<file path="src/rtl/sram_dual_port_arb.sv">
// rtl/sram_dual_port_arb.sv - round-robin two-master arbiter for one single-port SRAM, with locked sequences
// Optional power-up zero sweep of the whole array when SRAM_ARB_INIT_CLEAR_EN is defined.
module sram_dual_port_arb #(
    parameter int AW       = 16,
    parameter int LOCK_MAX = 8
) (
    input  logic          CLK,
    input  logic          RST,
    input  logic          M0_REQ,
    input  logic [AW-1:0] M0_ADDR,
    input  logic [31:0]   M0_WDATA,
    input  logic [3:0]    M0_WREN,
    input  logic          M0_LOCK,
    output logic          M0_GNT,
    output logic          M0_RVALID,
    output logic [31:0]   M0_RDATA,
    input  logic          M1_REQ,
    input  logic [AW-1:0] M1_ADDR,
    input  logic [31:0]   M1_WDATA,
    input  logic [3:0]    M1_WREN,
    input  logic          M1_LOCK,
    output logic          M1_GNT,
    output logic          M1_RVALID,
    output logic [31:0]   M1_RDATA,
    output logic [AW-1:0] SRAM_ADDR,
    output logic [31:0]   SRAM_WDATA,
    output logic [3:0]    SRAM_WREN,
    output logic          SRAM_CS,
    input  logic [31:0]   SRAM_RDATA,
    output logic          INIT_DONE
);

`ifdef SRAM_ARB_INIT_CLEAR_EN
    typedef enum logic [1:0] {ST_ARB, ST_LOCK0, ST_LOCK1, ST_CLEAR} state_e;
    localparam state_e RESET_STATE = ST_CLEAR;
    logic [AW-1:0] clr_cnt_q, clr_cnt_d;
`else
    typedef enum logic [1:0] {ST_ARB, ST_LOCK0, ST_LOCK1} state_e;
    localparam state_e RESET_STATE = ST_ARB;
`endif

    localparam logic [7:0] LOCK_MAX_C = LOCK_MAX[7:0];

    state_e     state_q, state_d;
    logic       ptr_q, ptr_d;          // 1: M1 wins the next contention
    logic [7:0] lock_cnt_q, lock_cnt_d;
    logic       rv0_q, rv0_d;
    logic       rv1_q, rv1_d;
    logic       gnt0, gnt1, gnt_lock;

    always_comb begin
        state_d    = state_q;
        ptr_d      = ptr_q;
        lock_cnt_d = lock_cnt_q;
        gnt0       = 1'b0;
        gnt1       = 1'b0;
        case (state_q)
            ST_ARB: begin
                if (M0_REQ && (!M1_REQ || !ptr_q)) gnt0 = 1'b1;
                else if (M1_REQ)                   gnt1 = 1'b1;
            end
            ST_LOCK0: gnt0 = M0_REQ;
            ST_LOCK1: gnt1 = M1_REQ;
            default: ;
        endcase
        gnt0     = gnt0 & ~RST;
        gnt1     = gnt1 & ~RST;
        gnt_lock = gnt0 ? M0_LOCK : M1_LOCK;

        if (gnt0 || gnt1) begin
            ptr_d = gnt0;
            if (state_q == ST_ARB) begin
                if (gnt_lock && (LOCK_MAX > 1)) begin
                    state_d    = gnt0 ? ST_LOCK0 : ST_LOCK1;
                    lock_cnt_d = 8'd1;
                end
            end else begin
                lock_cnt_d = lock_cnt_q + 8'd1;
                // Forced release leaves ptr on the other master, so it wins next contention
                if (!gnt_lock || (lock_cnt_d == LOCK_MAX_C)) begin
                    state_d    = ST_ARB;
                    lock_cnt_d = 8'd0;
                end
            end
        end else if ((state_q == ST_LOCK0 && !M0_LOCK) || (state_q == ST_LOCK1 && !M1_LOCK)) begin
            state_d    = ST_ARB;
            lock_cnt_d = 8'd0;
        end

        rv0_d = gnt0 && (M0_WREN == 4'b0000);
        rv1_d = gnt1 && (M1_WREN == 4'b0000);

        SRAM_ADDR  = '0;
        SRAM_WDATA = 32'h0;
        SRAM_WREN  = 4'h0;
        SRAM_CS    = 1'b0;
        if (gnt0) begin
            SRAM_ADDR  = M0_ADDR;
            SRAM_WDATA = M0_WDATA;
            SRAM_WREN  = M0_WREN;
            SRAM_CS    = 1'b1;
        end else if (gnt1) begin
            SRAM_ADDR  = M1_ADDR;
            SRAM_WDATA = M1_WDATA;
            SRAM_WREN  = M1_WREN;
            SRAM_CS    = 1'b1;
        end

`ifdef SRAM_ARB_INIT_CLEAR_EN
        clr_cnt_d = clr_cnt_q;
        if (state_q == ST_CLEAR && !RST) begin
            SRAM_ADDR = clr_cnt_q;
            SRAM_WREN = 4'hF;
            SRAM_CS   = 1'b1;
            clr_cnt_d = clr_cnt_q + 1'b1;
            if (clr_cnt_q == '1) state_d = ST_ARB;
        end
        INIT_DONE = (state_q != ST_CLEAR);
`else
        INIT_DONE = 1'b1;
`endif
    end

    assign M0_GNT    = gnt0;
    assign M1_GNT    = gnt1;
    assign M0_RVALID = rv0_q & ~RST;
    assign M1_RVALID = rv1_q & ~RST;
    assign M0_RDATA  = M0_RVALID ? SRAM_RDATA : 32'h0;
    assign M1_RDATA  = M1_RVALID ? SRAM_RDATA : 32'h0;

    always_ff @(posedge CLK) begin
        if (RST) begin
            state_q    <= RESET_STATE;
            ptr_q      <= 1'b0;
            lock_cnt_q <= 8'd0;
            rv0_q      <= 1'b0;
            rv1_q      <= 1'b0;
`ifdef SRAM_ARB_INIT_CLEAR_EN
            clr_cnt_q  <= '0;
`endif
        end else begin
            state_q    <= state_d;
            ptr_q      <= ptr_d;
            lock_cnt_q <= lock_cnt_d;
            rv0_q      <= rv0_d;
            rv1_q      <= rv1_d;
`ifdef SRAM_ARB_INIT_CLEAR_EN
            clr_cnt_q  <= clr_cnt_d;
`endif
        end
    end

endmodule

</file>
<file path="config.mk">
export PLATFORM = ihp-sg13g2
export DESIGN_NAME = sram_dual_port_arb
export DESIGN_NICKNAME = d
export VERILOG_FILES = /design/src/rtl/sram_dual_port_arb.sv
export SDC_FILE = /design/constraint.sdc
export NUM_CORES = 1
export LEC_CHECK = 0
export ABC_AREA = 1
export ABC_CLOCK_PERIOD_IN_PS = 1400
export BUFFER_PORTS_ARGS = -buffer_cell sg13g2_buf_2
export CAP_MARGIN = 20
export CORE_ASPECT_RATIO = 0.8
export CORE_UTILIZATION = 30
export DETAILED_ROUTE_END_ITERATION = 6
export PLACE_DENSITY = 0.71
export SLEW_MARGIN = 20
export SYNTH_ARGS = -nofsm -noshare
export SYNTH_HDL_FRONTEND = slang
export SYNTH_SLANG_ARGS = --single-unit
</file>
<file path="constraint.sdc">
create_clock -name CLK -period 1.4 [get_ports CLK]
set_input_delay 0.14 -clock CLK [delete_from_list [all_inputs] [get_ports CLK]]
set_output_delay 0.14 -clock CLK [all_outputs]
set_load 0.03 [all_outputs]
</file>
Word level (Yosys, flattened, before mapping)

Cells that the tools add are included.

Flip-flop bits (word level): 13
Bits of input ports: 142

Add/sub/neg operators: 1
Equality and inequality tests: 5
Muxes and demuxes: 27
Bitwise gates (word level): 5
Reduce and logical (&&, ||, !) cells: 20

Operators with widths:

| cell                                                             | count |
|---|---|
| 32-bit two-way mux                                               | 4 |
| 8-bit two-way mux                                                | 5 |
| 16-bit two-way mux                                               | 2 |
| 2-bit two-way mux                                                | 6 |
| 8-bit by 1-bit adder with 8-bit output (second input constant)   | 1 |
| 8-bit by 4-bit == test with 1-bit output (second input constant) | 1 |
| 4-bit logical NOT                                                | 2 |
| 4-bit two-way mux                                                | 2 |
| 1-bit two-way mux                                                | 6 |
| 1-bit logical AND                                                | 5 |
| 1-bit logical NOT                                                | 5 |
| 1-bit bitwise AND                                                | 4 |
| 1-bit logical OR                                                 | 4 |
| 1-bit one-hot mux with 2 select lines                            | 2 |
| 3-bit by 1-bit != test with 1-bit output (second input constant) | 1 |
| 3-bit != test (second input constant)                            | 1 |
| 3-bit AND reduction                                              | 1 |
| 2-bit by 1-bit == test with 1-bit output (second input constant) | 1 |
| 2-bit == test (second input constant)                            | 1 |
| 2-bit logical NOT                                                | 1 |
| 2-bit AND reduction                                              | 1 |
| 2-bit nonzero test                                               | 1 |
| 1-bit inverter                                                   | 1 |

Depth between registers and ports, before layout

Gate-level depths: netlist (run 1).

Depth in word-level cells: 12
Depth in mapped cells: 11
Mapped depth without buffers: 10

Worst setup path after synthesis (run 1)

Ideal clock, no wire load.

Path type: register to register
Start: register state_q[1]
End: register state_q[1]
Setup time: 120 ps
Arrival time: 1039 ps
Data required time: 1280 ps
Path slack: 241 ps
Cell stages (with the launch flop): 12
Period minus slack after synthesis: 1159 ps
Path through: dfrbpq_1 > inv_1 > nand3_1 > nand2_1 > buf_2 > nand2_2 > nand2_1 > inv_1 > a21oi_1 > nand2_1 > nand2_1 > nor2b_1

Word-level cells in the longest chain between the ends: 8

Ends and longest elaborated chain:

| item                                                                                 | line       | RTL |
|---|---|---|
| start, declared                                                                      | 44         | `state_e state_q, state_d;` |
| start signal, assigned                                                               | 142        | `state_q <= state_d;` |
| 2-bit by 1-bit == test with 1-bit output / 2-bit logical NOT (equally long branches) | 57, 85, 72 |  |
| 1-bit one-hot mux with 2 select lines                                                | 57         | `case (state_q)` |
| 1-bit bitwise AND                                                                    | 66         | `gnt0 = gnt0 & ~RST;` |
| 1-bit two-way mux                                                                    | 68         | `gnt_lock = gnt0 ? M0_LOCK : M1_LOCK;` |
| 1-bit logical NOT                                                                    | 80         | `if (!gnt_lock \|\| (lock_cnt_d == LOCK_MAX_C)) begin` |
| 1-bit logical OR                                                                     | 80         |  |
| 3-bit by 1-bit != test with 1-bit output (no source line)                            | --         |  |
| 3-bit AND reduction (no source line)                                                 | --         |  |

Several ways; a longest one is shown, not always the timed one. The select of a mux whose other input is x is not followed.
A chain may end at the register's enable or synchronous reset.

Worst setup path after layout (run 1)

Start: register state_q[1]
End: register lock_cnt_q[7]

Word-level cells in the longest chain between the ends: 9

Ends and longest elaborated chain:

| item                                                                                 | line       | RTL |
|---|---|---|
| 2-bit by 1-bit == test with 1-bit output / 2-bit logical NOT (equally long branches) | 57, 85, 72 |  |
| 1-bit one-hot mux with 2 select lines                                                | 57         |  |
| 1-bit bitwise AND                                                                    | 66         |  |
| 1-bit two-way mux                                                                    | 68         |  |
| 1-bit logical NOT                                                                    | 80         |  |
| 1-bit logical OR                                                                     | 80         |  |
| 8-bit two-way mux                                                                    | 80         |  |
| 8-bit two-way mux                                                                    | 72         | `if (state_q == ST_ARB) begin` |
| 8-bit two-way mux                                                                    | 70         | `if (gnt0 \|\| gnt1) begin` |
| end signal, assigned                                                                 | 144        | `lock_cnt_q <= lock_cnt_d;` |
| end, declared                                                                        | 46         | `logic [7:0] lock_cnt_q, lock_cnt_d;` |

Several ways; a longest one is shown, not always the timed one.

==> flow_metrics.tcl, run 1 <==
set metrics [dict create \
    grt_start_max_net_pins 9 \
    cp_data_required_time_ns 1.45 \
    ctsLongestPathBuffers 2 \
    critPathTopFamily "simple AND/OR/NAND/NOR gates" \
    yosys_warnings 1 \
    final-setup-viol-count 0 \
    io_pins 264 \
    arrival_ns 1.38 \
    coreArea_sq_um 10700 \
    post-dp-hpwl_microns 14000 \
    grt_usage_pct 9.70 \
    critPathBufInv 2 \
    path_cells "nor3_2 -> nand2_2 -> buf_1 -> nand2_2 -> nor2b_2 -> nand3_1 -> buf_1 -> nor2_1 -> a21oi_1 -> nor2_1" \
    post_drt_wl_per_cell_microns 22.9 \
    well_tap_count 0 \
    p_sw_share_pct 43.5 \
    synth_top_area_share_pct 18.9 \
    die_area_sq_um 20000 \
    cts_max_level 1 \
    seq_area_frac_synth_pct 18.9 \
    p_leak_nw 325 \
    fin_crit_sh_pct 95.1 \
    p_sw_w 0.000825 \
    fin_nets 824 \
    internal_power_w 0.00107 \
    fmax_mhz 751 \
    final_cell_mix "buf_2 (267), inv_1 (97), nand2_1 (82)" \
    grt_pass1_wl_microns 22000 \
    ir_drop_mv 4.87 \
    status "finished, final reports clean" \
    ys_ff_latch 13 \
    cp_max_fo 4 \
    placed_cells 669 \
    chipHeight_microns 130 \
    hold_viol 0 \
    clkPwrFrac_pct 8.7 \
    die_w_microns 154 \
    seqPwrFrac_pct 31.3 \
    drv_fanout 0 \
    layout-drive-gt1-share_pct 42.0 \
    period_minus_slack_ns 1.33 \
    drtAntennaViolNets 0 \
    cts_tree "built" \
    hold_path.class "in2reg" \
    routed_via_density 4.71 \
    syn_area_sq_um 3380 \
    n_antenna_cell 0 \
    hold_slack_ns 0.0976 \
    fin_skew_ns 0.000887 \
    floorplan.initialDensity_pct 31.5 \
    antenna_found_initial 0 \
    cts_root_buf "buf_4" \
    ctsHoldBuffers 0 \
    synthDistinctLibCells 23 \
    clkSinkCount 13 \
    power_w 0.00190 \
    numCtsBuffers 3 \
    rows 24 \
    dr.pass1.iters 5 \
    io_buffers 262 \
    syn_inst 381 \
    max_slew_margin_pct 90.7 \
    routed_wl_microns 15600 \
    crit_type "reg2reg" \
    synth_area_leaders "dfrbpq_1 (19%), nand2_1 (18%), inv_1 (16%)" \
    final_cells 681 \
    syn_to_final_growth_pct 80.9 \
    combinationalPowerShare_pct 60.0 \
    yosysTopAreaCell "dfrbpq_1" \
    gr-total-overflow 0 \
    postSynthAreaPerCell_sq_um 8.87 \
    gp_congestion 0.632 \
    worst_pin_slew_ns 0.234 \
    dr_total_vias 3208 \
    cap_violations 0 \
    drc_errors 0 \
    layout_commonest_cell "buf_2" \
    worstSetupStartpointType "register" \
    slowest_delay_ns 0.22 \
    grt_pass1_vias 3030 \
    maxSlewViolCount 0 \
    drt_iter0_drc 142 \
    power_density_nw_per_um2 311 \
    clock_latency_ns 0.18 \
    clkTransAtPathRegs_ns 0.05 \
    end_kind "register" \
    cpMaxStageDelayCell "nand3_1" \
]
[power by group through the flow]
stage	Clock (W)	Sequential, W	Combinational [W]
floorplan	0	0.000589	0.000635
CTS	0.000172	0.000589	0.00111
global placement	0	0.000596	0.00109
detailed placement	0	0.000596	0.00110
global route	0.000186	0.000599	0.00123
finish	0.000166	0.000594	0.00114
[cells in the mapped netlist]
library cell  instances
a21oi_1              10
buf_8                 1
nand2_1              83
nand3b_1              1
nor4_1                3
inv_1                97
xor2_1                3
nor2_1               72
buf_1                17
o21ai_1              55
dfrbpq_1             13
buf_2                 1
a22oi_1               1
nand3_1              10
nor2b_1               2
inv_2                 2
nor3_2                1
nor3_1                1
nand2_2               2
nand2b_1              1
tiehi                 1
xnor2_1               3
nor2b_2               1
[flip-flops by register name, indices dropped and copies added, names as in the netlist]
signal	count
rv0_q	1
ptr_q	1
rv1_q	1
state_q	2
lock_cnt_q	8
[per-layer routing]
| metal | routed length, microns | vias to the layer above | share of wire (%) | GRT usage, % |
|---|---|---|---|---|
| Metal5 | 0 | - | 0 | 0 |
| Metal1 | - | 1720 | - | - |
| Metal3 | 7510 | 66 | 48 | 16.6 |
| Metal2 | 7780 | 1422 | 50 | 22.8 |
| Metal4 | 346 | 0 | 2.2 | 0 |
[per-stage QoR]
| step | setup TNS, ns | setup WS (ns) | util, % | cell area, sq um |
|---|---|---|---|---|
| 2_1_floorplan | 0 | 0.241 | - | 3470 |
| 6_report | 0 | 0.0688 | 57.0 | 6110 |
| 5_1_grt | -0.0411 | -0.0249 | 57.0 | 6110 |
| 4_1_cts | 0 | 0.0385 | 56.5 | 6050 |
| 3_5_place_dp | 0 | 0.0822 | 55.8 | 5980 |
| 3_3_place_gp | 0 | 0.125 | 55.8 | 5980 |
[cell type report]
class,count,area [sq um]
multi-input combinational,249,2050
timing repair buffer,302,2720
inverter,99,544
sequential,13,640
clock inverter,1,5.44
tie,14,102
fill,667,4600
clock buffer,3,43.5
[worst paths after layout]
check	slack, ns	start	depth (start not counted)	to
worst max-delay path	0.07	state_q[1]	10	lock_cnt_q[7]
worst min-delay path	0.1	M1_WREN[2]	2	rv1_q
worst max register to register	0.07	state_q[1]	10	lock_cnt_q[7]
worst min register to register	0.33	state_q[0]	2	state_q[0]
[cells by family (layout without fill, tap and decap cells)]
group	Yosys count	in the layout	synth area share, %
other	1	14	0.215
DFF	13	13	18.9
and+or+nand+nor	177	177	39.9
buffers and inverters	118	405	20.7
AOI/OAI and AO/OA	66	66	17.8
xor gates and xnor gates	6	6	2.58
[repair_timing]
| action | in CTS | in global routing |
|---|---|---|
| endpoints found under the setup margin | 41 | 29 |
| setup buffers | 3 | 5 |
| pin swaps | 1 | 5 |
| gates resized for setup | 3 | 5 |
Power figures use the tool's default switching activity.
==> run 2, diff against run 1 <==
--- a/config.mk
+++ b/config.mk
@@ -10,9 +10,12 @@
 export BUFFER_PORTS_ARGS = -buffer_cell sg13g2_buf_2
 export CAP_MARGIN = 20
 export CORE_ASPECT_RATIO = 0.8
+export CORE_MARGIN = 35
 export CORE_UTILIZATION = 30
+export CTS_BUF_LIST = sg13g2_buf_8 sg13g2_buf_16
 export DETAILED_ROUTE_END_ITERATION = 6
 export PLACE_DENSITY = 0.71
+export REMOVE_ABC_BUFFERS = 1
 export SLEW_MARGIN = 20
 export SYNTH_ARGS = -nofsm -noshare
 export SYNTH_HDL_FRONTEND = slang
==> run 2 against run 1 <==
Via count down 1.2%. Clock-buffer cell count unchanged. Utilization up 0.38 points. Non-clock buffer count up 6. First-iteration DRC count up 46%. Cell count up 0.88%. Worst setup slack worse by 0.018 ns. Critical path type unchanged. Sequential power down 1%. Sequential cell count unchanged. Cell area up 1.1%. Total power up 6.2%.
==> flow_metrics.tcl, run 2 (synthesized netlist as in run 1, its figures left out) <==
set metrics [dict create \
    power_density_nw_per_um2 327 \
    hold_viol 0 \
    seqPwrFrac_pct 29.0 \
    fin_nets 830 \
    cts_max_level 1 \
    antenna_found_initial 0 \
    cap_violations 0 \
    fin_skew_ns 0.00100 \
    final_cells 687 \
    hold_path_end "rv1_q" \
    post-dp-hpwl_microns 18100 \
    drtAntennaViolNets 0 \
    clock_latency_ns 0.13 \
    max_slew_margin_pct 90.6 \
    cp_max_fo 6 \
    maxSlewViolCount 0 \
    drc_errors 0 \
    drv_fanout 0 \
    route.metal3.wl_microns 11100 \
    hold_path.startpoint "M1_WREN[2]" \
    die_w_microns 189 \
    reg_top3 "lock_cnt_q (8), state_q (2)" \
    combinationalPowerShare_pct 58.7 \
    largest-register "lock_cnt_q" \
    slowest_delay_ns 0.21 \
    post_drt_wl_per_cell_microns 28.6 \
    clkTransAtPathRegs_ns 0.03 \
    io_pins 264 \
    final-setup-viol-count 0 \
    floorplan.initialDensity_pct 31.4 \
    cp_data_required_time_ns 1.40 \
    ff2ff_setup_slack_ns 0.05 \
    gp_congestion 0.654 \
    coreArea_sq_um 10800 \
    grt_pass1_wl_microns 25700 \
    critPathBufInv 2 \
    startpoint "state_q[0]" \
    rsz0062_at_grt "yes" \
    n_antenna_cell 0 \
    status "finished, final reports clean" \
    clkSinkCount 13 \
    wl_metal2_microns 8140 \
    grt_pass1_vias 3101 \
    drt_iter0_drc 207 \
    rr_worst_depth 10 \
    cpMaxStageDelayCell "dfrbpq_1" \
    grt_usage_pct 7.76 \
    path_common_cell "nand2_1" \
    crit_type "reg2reg" \
    gr-total-overflow 0 \
    p_sw_share_pct 42.0 \
    ir_drop_mv 4.55 \
    routed_wl_microns 19600 \
    worstSetupStartpointType "register" \
    grt_start_max_net_pins 9 \
    numCtsBuffers 3 \
    fin_crit_sh_pct 96.4 \
    critPathTopFamily "simple AND/OR/NAND/NOR gates" \
    layout_commonest_cell "buf_2" \
    clkPwrFrac_pct 12.3 \
    cts_root_buf "buf_8" \
    rows 24 \
    fmax_mhz 741 \
    r2r_start "state_q[0]" \
    die_area_sq_um 31100 \
    dr.pass1.iters 4 \
    p_leak_nw 329 \
    post-route-util_pct 57.4 \
    dr_total_vias 3169 \
    largest_reg_flops 8 \
    cts_tree "built" \
    end_kind "register" \
    syn_to_final_growth_pct 82.8 \
    post_dp_cell_area_sq_um 6020 \
    timing.rr.end "state_q[1]" \
    wl_metal4_microns 404 \
    path_cells "inv_1 -> nand3_1 -> nand2_2 -> nand2_2 -> nand2_1 -> inv_1 -> a21oi_1 -> nand2_1 -> nand2_1 -> nor2b_1" \
    well_tap_count 0 \
    period_minus_slack_ns 1.35 \
    chipHeight_microns 165 \
    final_cell_mix "buf_2 (270), inv_1 (97), nand2_1 (83)" \
    ctsLongestPathBuffers 2 \
    internal_power_w 0.00117 \
    placed_cells 678 \
    io_buffers 262 \
    p_sw_w 0.000848 \
    routed_via_density 4.61 \
    min_path_cells 2 \
    layout-drive-gt1-share_pct 41.6 \
    design_area_sq_um 6180 \
    hold_path.class "in2reg" \
    arrival_ns 1.35 \
    worst_pin_slew_ns 0.236 \
]
run 2: cell types whose count changed in the layout (fill, tap and decap cells not counted), sizes merged:
cell and delta:
buf +6
run 2: worst register-to-register path: stages (launching register included):
cell and delay [ns]:
dfrbpq_1 0.21, inv_1 0.06, nand3_1 0.14, nand2_2 0.14, nand2_2 0.11, nand2_1 0.05, inv_1 0.04, a21oi_1 0.20
nand2_1 0.14, nand2_1 0.05, nor2b_1 0.10
run 2: timing repair:
| action | 4_1_cts | 5_1_grt |
|---|---|---|
| pin swaps | 0 | 2 |
| cloned | 0 | 0 |
| endpoints found under the hold margin | 0 | 0 |
| resized for setup | 1 | 11 |
| setup endpoints to repair | 26 | 52 |
| hold buffers | 0 | 0 |
| setup buffers | 0 | 5 |
run 2: power groups by stage:
stage / Sequential, W / Clock [W] / Combinational [W]
after floorplan: 0.000589 / 0 / 0.000619
after global placement: 0.000591 / 0 / 0.00114
after detailed placement: 0.000590 / 0 / 0.00116
after CTS: 0.000585 / 0.000254 / 0.00116
after global routing: 0.000588 / 0.000266 / 0.00128
final: 0.000586 / 0.000248 / 0.00118
run 2: metrics by stage:
step / hold WS [ns] / setup TNS [ns] / setup WS (ns) / power, W
4_1_cts: 0.152 / 0 / 0.0257 / 0.00200
5_1_grt: 0.155 / -0.607 / -0.0501 / 0.00213
3_3_place_gp: 0.295 / 0 / 0.114 / 0.00173
2_1_floorplan: 0.193 / -24.62 / -0.550 / 0.00121
6_report: 0.157 / 0 / 0.0504 / 0.00202
3_5_place_dp: 0.289 / 0 / 0.0683 / 0.00175
run 2: worst max path at each step:
stage               depth (start not counted)       endpoint  slack (ns)
global placement                            9     state_q[1]        0.11
floorplan                                   8  lock_cnt_q[1]       -0.55
CTS                                         9   SRAM_ADDR[8]        0.03
finish                                     10     state_q[1]        0.05
detailed placement                          9     state_q[1]        0.07
global route                               10     state_q[1]       -0.05
run 2: routing by layer:
metal	part of all wire, %	global-route usage [%]	up-vias
Metal2	41	15.1	1372
Metal5	0	0	-
Metal3	57	15.8	71
Metal4	2.1	0	0
Metal1	-	-	1726
run 2: area by class of cell:
type,count,area (sq um)
fillers,631,4580
repair buffers,308,2770
multi-input cells,249,2040
flip-flops and latches,13,637
inverters,99,548
tie cells,14,102
clock buffers,3,70.8
clock inverters,1,5.44
